## src/rtl/grey_frame_ctrl.sv

```systemverilog
// Raster-order frame sequencer: memory read -> greyscale converter -> grey-buffer write, one pixel at a time.
// 4 cycles/pixel unstalled plus one DONE cycle; stalls in CONV/WRITE hold all pixel outputs until the handshake completes.
module grey_frame_ctrl #(
    parameter int IMG_W  = 320,
    parameter int IMG_H  = 240,
    parameter int ADDR_W = 17
) (
    input  logic              clk,
    input  logic              rst,
    input  logic              start,
    input  logic              abort,
    output logic              busy,
    output logic              done,
    output logic              rd_en,
    output logic [ADDR_W-1:0] rd_addr,
    input  logic [11:0]       rd_data,
    output logic [11:0]       conv_pixel_in,
    output logic              conv_in_ready,
    input  logic [3:0]        conv_pixel_out,
    input  logic              conv_out_ready,
    output logic              wr_en,
    output logic [ADDR_W-1:0] wr_addr,
    output logic [3:0]        wr_data,
    input  logic              wr_ready
);

    typedef enum logic [2:0] {
        S_IDLE,
        S_FETCH,
        S_CAPT,
        S_CONV,
        S_WRITE,
        S_DONE
    } state_t;

    localparam int                NPIX     = IMG_W * IMG_H;
    localparam logic [ADDR_W-1:0] LAST_PIX = ADDR_W'(NPIX - 1);

    state_t            state;
    state_t            state_nxt;
    logic [ADDR_W-1:0] pix_cnt;

    always_ff @(posedge clk or negedge rst) begin
        if (!rst) begin
            state <= S_IDLE;
        end else begin
            state <= state_nxt;
        end
    end

    // Every output below is a pure decode of the state register.
    always_comb begin
        state_nxt     = state;
        busy          = 1'b0;
        done          = 1'b0;
        rd_en         = 1'b0;
        conv_in_ready = 1'b0;
        wr_en         = 1'b0;
        case (state)
            S_IDLE: begin
                if (start && !abort) begin
                    state_nxt = S_FETCH;
                end
            end
            S_FETCH: begin
                busy      = 1'b1;
                rd_en     = 1'b1;
                state_nxt = S_CAPT;
            end
            S_CAPT: begin
                busy      = 1'b1;
                state_nxt = S_CONV;
            end
            S_CONV: begin
                busy          = 1'b1;
                conv_in_ready = 1'b1;
                if (conv_out_ready) begin
                    state_nxt = S_WRITE;
                end
            end
            S_WRITE: begin
                busy  = 1'b1;
                wr_en = 1'b1;
                if (wr_ready) begin
                    state_nxt = (pix_cnt == LAST_PIX) ? S_DONE : S_FETCH;
                end
            end
            S_DONE: begin
                busy      = 1'b1;
                done      = 1'b1;
                state_nxt = S_IDLE;
            end
            default: begin
                state_nxt = S_IDLE;
            end
        endcase
        if (abort && state != S_IDLE) begin
            state_nxt = S_IDLE;
        end
    end

    always_ff @(posedge clk or negedge rst) begin
        if (!rst) begin
            pix_cnt       <= '0;
            conv_pixel_in <= '0;
            wr_addr       <= '0;
            wr_data       <= '0;
        end else begin
            // A beat accepted in the same cycle as abort is deliberately not counted.
            if (abort || state == S_DONE) begin
                pix_cnt <= '0;
            end else if (state == S_WRITE && wr_ready && pix_cnt != LAST_PIX) begin
                pix_cnt <= pix_cnt + ADDR_W'(1);
            end
            if (state == S_CAPT) begin
                conv_pixel_in <= rd_data;
            end
            if (state == S_CONV && conv_out_ready) begin
                wr_data <= conv_pixel_out;
                wr_addr <= pix_cnt;
            end
        end
    end

    assign rd_addr = pix_cnt;

endmodule

```

## config.mk

```make
export PLATFORM = ihp-sg13g2
export DESIGN_NAME = grey_frame_ctrl
export DESIGN_NICKNAME = d
export VERILOG_FILES = /design/src/rtl/grey_frame_ctrl.sv
export SDC_FILE = /design/constraint.sdc
export NUM_CORES = 1
export LEC_CHECK = 0
export ABC_AREA = 1
export BUFFER_PORTS_ARGS = -buffer_cell sg13g2_buf_2
export CAP_MARGIN = 40
export CORE_UTILIZATION = 55
export CTS_BUF_LIST = sg13g2_buf_4 sg13g2_buf_8
export DETAILED_ROUTE_END_ITERATION = 8
export PLACE_DENSITY = 0.83
export SLEW_MARGIN = 20
export SYNTH_ARGS = -nofsm -noshare
export SYNTH_HDL_FRONTEND = slang
export SYNTH_SLANG_ARGS = --single-unit
```

## constraint.sdc

```tcl
create_clock -name clk -period 2.4 [get_ports clk]
set_input_delay 0.12 -clock clk [delete_from_list [all_inputs] [get_ports clk]]
set_output_delay 0.12 -clock clk [all_outputs]
set_load 0.02 [all_outputs]
```

==> results.cfg <==
[status]
status = complete, no violations

[clock_network]
cts_sinks = 53
cts_resized = 0
root_buffer = buf_4
clkSlewWorstSetupHoldPaths_ns = 0.05
ctsHtreeMaxLevel = 3
insertion_delay_ns = 0.23
cts_setup_buffers = 0
cts_tree = built
cts_buffer_depth = 2
cts_buffers = 9
ctsHoldBuffers = 0

[global_routing]
grt_use_total_pct = 7.29
grt_max_degree = 9
grt_first_pass_wirelength_um = 12400
antenna_found_initial = 0
grt_pass1_vias = 1927
grt_remaining_overflow = 0

[floorplanning]
die_x_um = 123
dieArea_um2 = 15100
core_area_um2 = 7260
dieHeight_um = 123
initial_utilization_pct = 58.7
ios = 77
tap_cells = 0
rows = 22

[worst_setup_path]
setup.worst_path.class = reg -> reg
arrival_ns = 1.54
worstSetupEndpointType = flip-flop
cp_max_fo = 8
reg2reg_from = rd_addr[0]$_DFFE_PN0P_
r2r_end = rd_addr[4]$_DFFE_PN0P_
reg2reg_slack_ns = 0.97
cp.required_ns = 2.51
cp-start-kind = flip-flop
reg2reg_depth = 10

[synthesis]
ys_seq_area_share_pct = 60.9
ys_seq_elements = 53
postSynthAreaPerCell_um2 = 18.2
synth_cell_type_count = 20
syn-cell-area_um2 = 4260
ys_warn_count = 1
synth_cells = 234
syn_nets = 256

[power]
p_comb_share_pct = 23.1
clock_power_share_pct = 13.9
power_density_nw_per_um2 = 455
peakVddDrop_mv = 3.74
p_seq_share_pct = 63.1
p_sw_mw = 0.528
p_total_mw = 2.34
power_leakage_nw = 161
p_int_mw = 1.81
netSwitchingFraction_pct = 22.6

[min_path]
hp-class = in -> reg
hold_end = conv_pixel_in[5]$_DFFE_PN0P_
whs_path_depth = 2
hp-start = rd_data[5]

[sta]
relSlewSlack_pct = 86.3
fin_worst_skew_ns = 0.00397
drv_slew = 0
hold_viol = 0
drv_fanout = 0
final-setup-viol-count = 0
period_share_pct = 59.5
setup_tns_ns = 0
hold_ws_ns = 0.0765
worst_pin_slew_ns = 0.342
rsz0062_at_grt = no
fmax_ghz = 0.700
fin_crit_ns = 1.43

[routing]
dr.pass1.iters = 4
ant_nets = 0
drc = 0
drtIter0Drc = 57
wl_um = 7970
viasPerCell = 5.57
via_count = 1838
wl_per_cell_um = 24.1

[placement]
post-dp-hpwl_um = 6610
numPortBuffers = 76
gp_congestion = 0.494
placed_area_um2 = 4990
place_inst = 318

[flow_run]
drv_cap = 0

[finish]
nets = 351
final-instance-count-excl-fill = 330
area_growth_pct = 20.4
drive_gt1_share_pct = 29.4
diodes = 0
final_area_um2 = 5130
state kept, by name, summed over array words and instances (netlist names):
signal         flops
wr_addr           17
wr_data            4
state              3
conv_pixel_in     12
rd_addr           17
logic make-up (layout without fill, tap and decap cells):
group / after synthesis / in the layout / share of synthesized area [%]
compound gates: 32 / 32 / 6.81
buf+inv: 34 / 130 / 5.19
flops: 53 / 53 / 60.9
mux: 19 / 19 / 8.09
simple gates: 96 / 96 / 19.0
routing by layer:
layer	up-vias	track usage, %	routed length [um]
Metal1	995	-	-
Metal2	822	19.1	4420
Metal3	21	11.1	3450
Metal4	0	0	97
Metal5	-	0	0
placed cells by master, fill, tap and decap left out:
cell / synthesis / layout
inv_1: 27 / 30
dfrbpq_1: 53 / 53
nor2b_2: 2 / 2
nand3_1: 5 / 5
nor3_1: 8 / 8
nor2b_1: 6 / 6
a21oi_1: 10 / 10
nand2_2: 5 / 5
nor2_1: 18 / 18
nand4_1: 3 / 3
nand2_1: 39 / 39
buf_1: 5 / 15
buf_4: 1 / 9
mux2_1: 19 / 19
nand2b_1: 2 / 2
nor3_2: 2 / 2
and2_1: 3 / 3
o21ai_1: 22 / 22
buf_2: 0 / 76
nor2_2: 3 / 3
power by group through the flow:
stage | logic (mW) | registers [mW] | clock network, mW
after floorplan | 0.262 | 1.56 | 0
after global placement | 0.536 | 1.48 | 0
after detailed placement | 0.541 | 1.49 | 0
after CTS | 0.544 | 1.47 | 0.334
after global routing | 0.577 | 1.48 | 0.359
final | 0.539 | 1.47 | 0.324
critical path: stages (launching register included):
cell      delay, ns
dfrbpq_1       0.22
nand2_2        0.07
nor2_2         0.10
nand2_2        0.08
nor3_2         0.15
nand2_1        0.14
and2_1         0.18
inv_1          0.12
nor2b_1        0.09
nand2_1        0.06
nor2b_1        0.10
cell type report:
class	count	area, um^2
Timing Repair Buffer	91	798
Multi-Input combinational cell	147	1440
Fill cell	341	2130
Clock buffer	9	131
Clock inverter	3	16.3
Sequential cell	53	2600
Inverter	27	147
Yosys cell counts (all sizes together):
master	n	share of area, %
a21oi	10	2.1
inv	27	3.4
nand4	3	0.77
nor3	10	2.5
buf	7	1.7
mux2	19	8.1
nor2b	8	1.9
o21ai	22	4.7
and2	3	0.64
nor2	21	3.8
nand2	44	7.9
nand2b	2	0.43
dfrbpq	53	61
nand3	5	1.1
worst max-delay path by stage:
stage	slack [ns]	from	endpoint	depth (start not counted)
after floorplan	1.16	rd_addr[0]$_DFFE_PN0P_	rd_addr[15]$_DFFE_PN0P_	10
after global placement	1.07	rd_addr[0]$_DFFE_PN0P_	rd_addr[4]$_DFFE_PN0P_	10
after detailed placement	0.99	rd_addr[0]$_DFFE_PN0P_	rd_addr[4]$_DFFE_PN0P_	10
after CTS	0.96	rd_addr[0]$_DFFE_PN0P_	rd_addr[4]$_DFFE_PN0P_	10
after global routing	0.78	rd_addr[0]$_DFFE_PN0P_	rd_addr[4]$_DFFE_PN0P_	10
final	0.97	rd_addr[0]$_DFFE_PN0P_	rd_addr[4]$_DFFE_PN0P_	10
stage by stage:
stage / worst slack (ns) / utilization, %
after global placement: 1.07 / 68.6
after floorplan: 1.16 / -
after detailed placement: 0.990 / 68.6
final: 0.971 / 70.7
after CTS: 0.957 / 70.7
after global routing: 0.781 / 70.7
(Power assumes the default switching activity.)
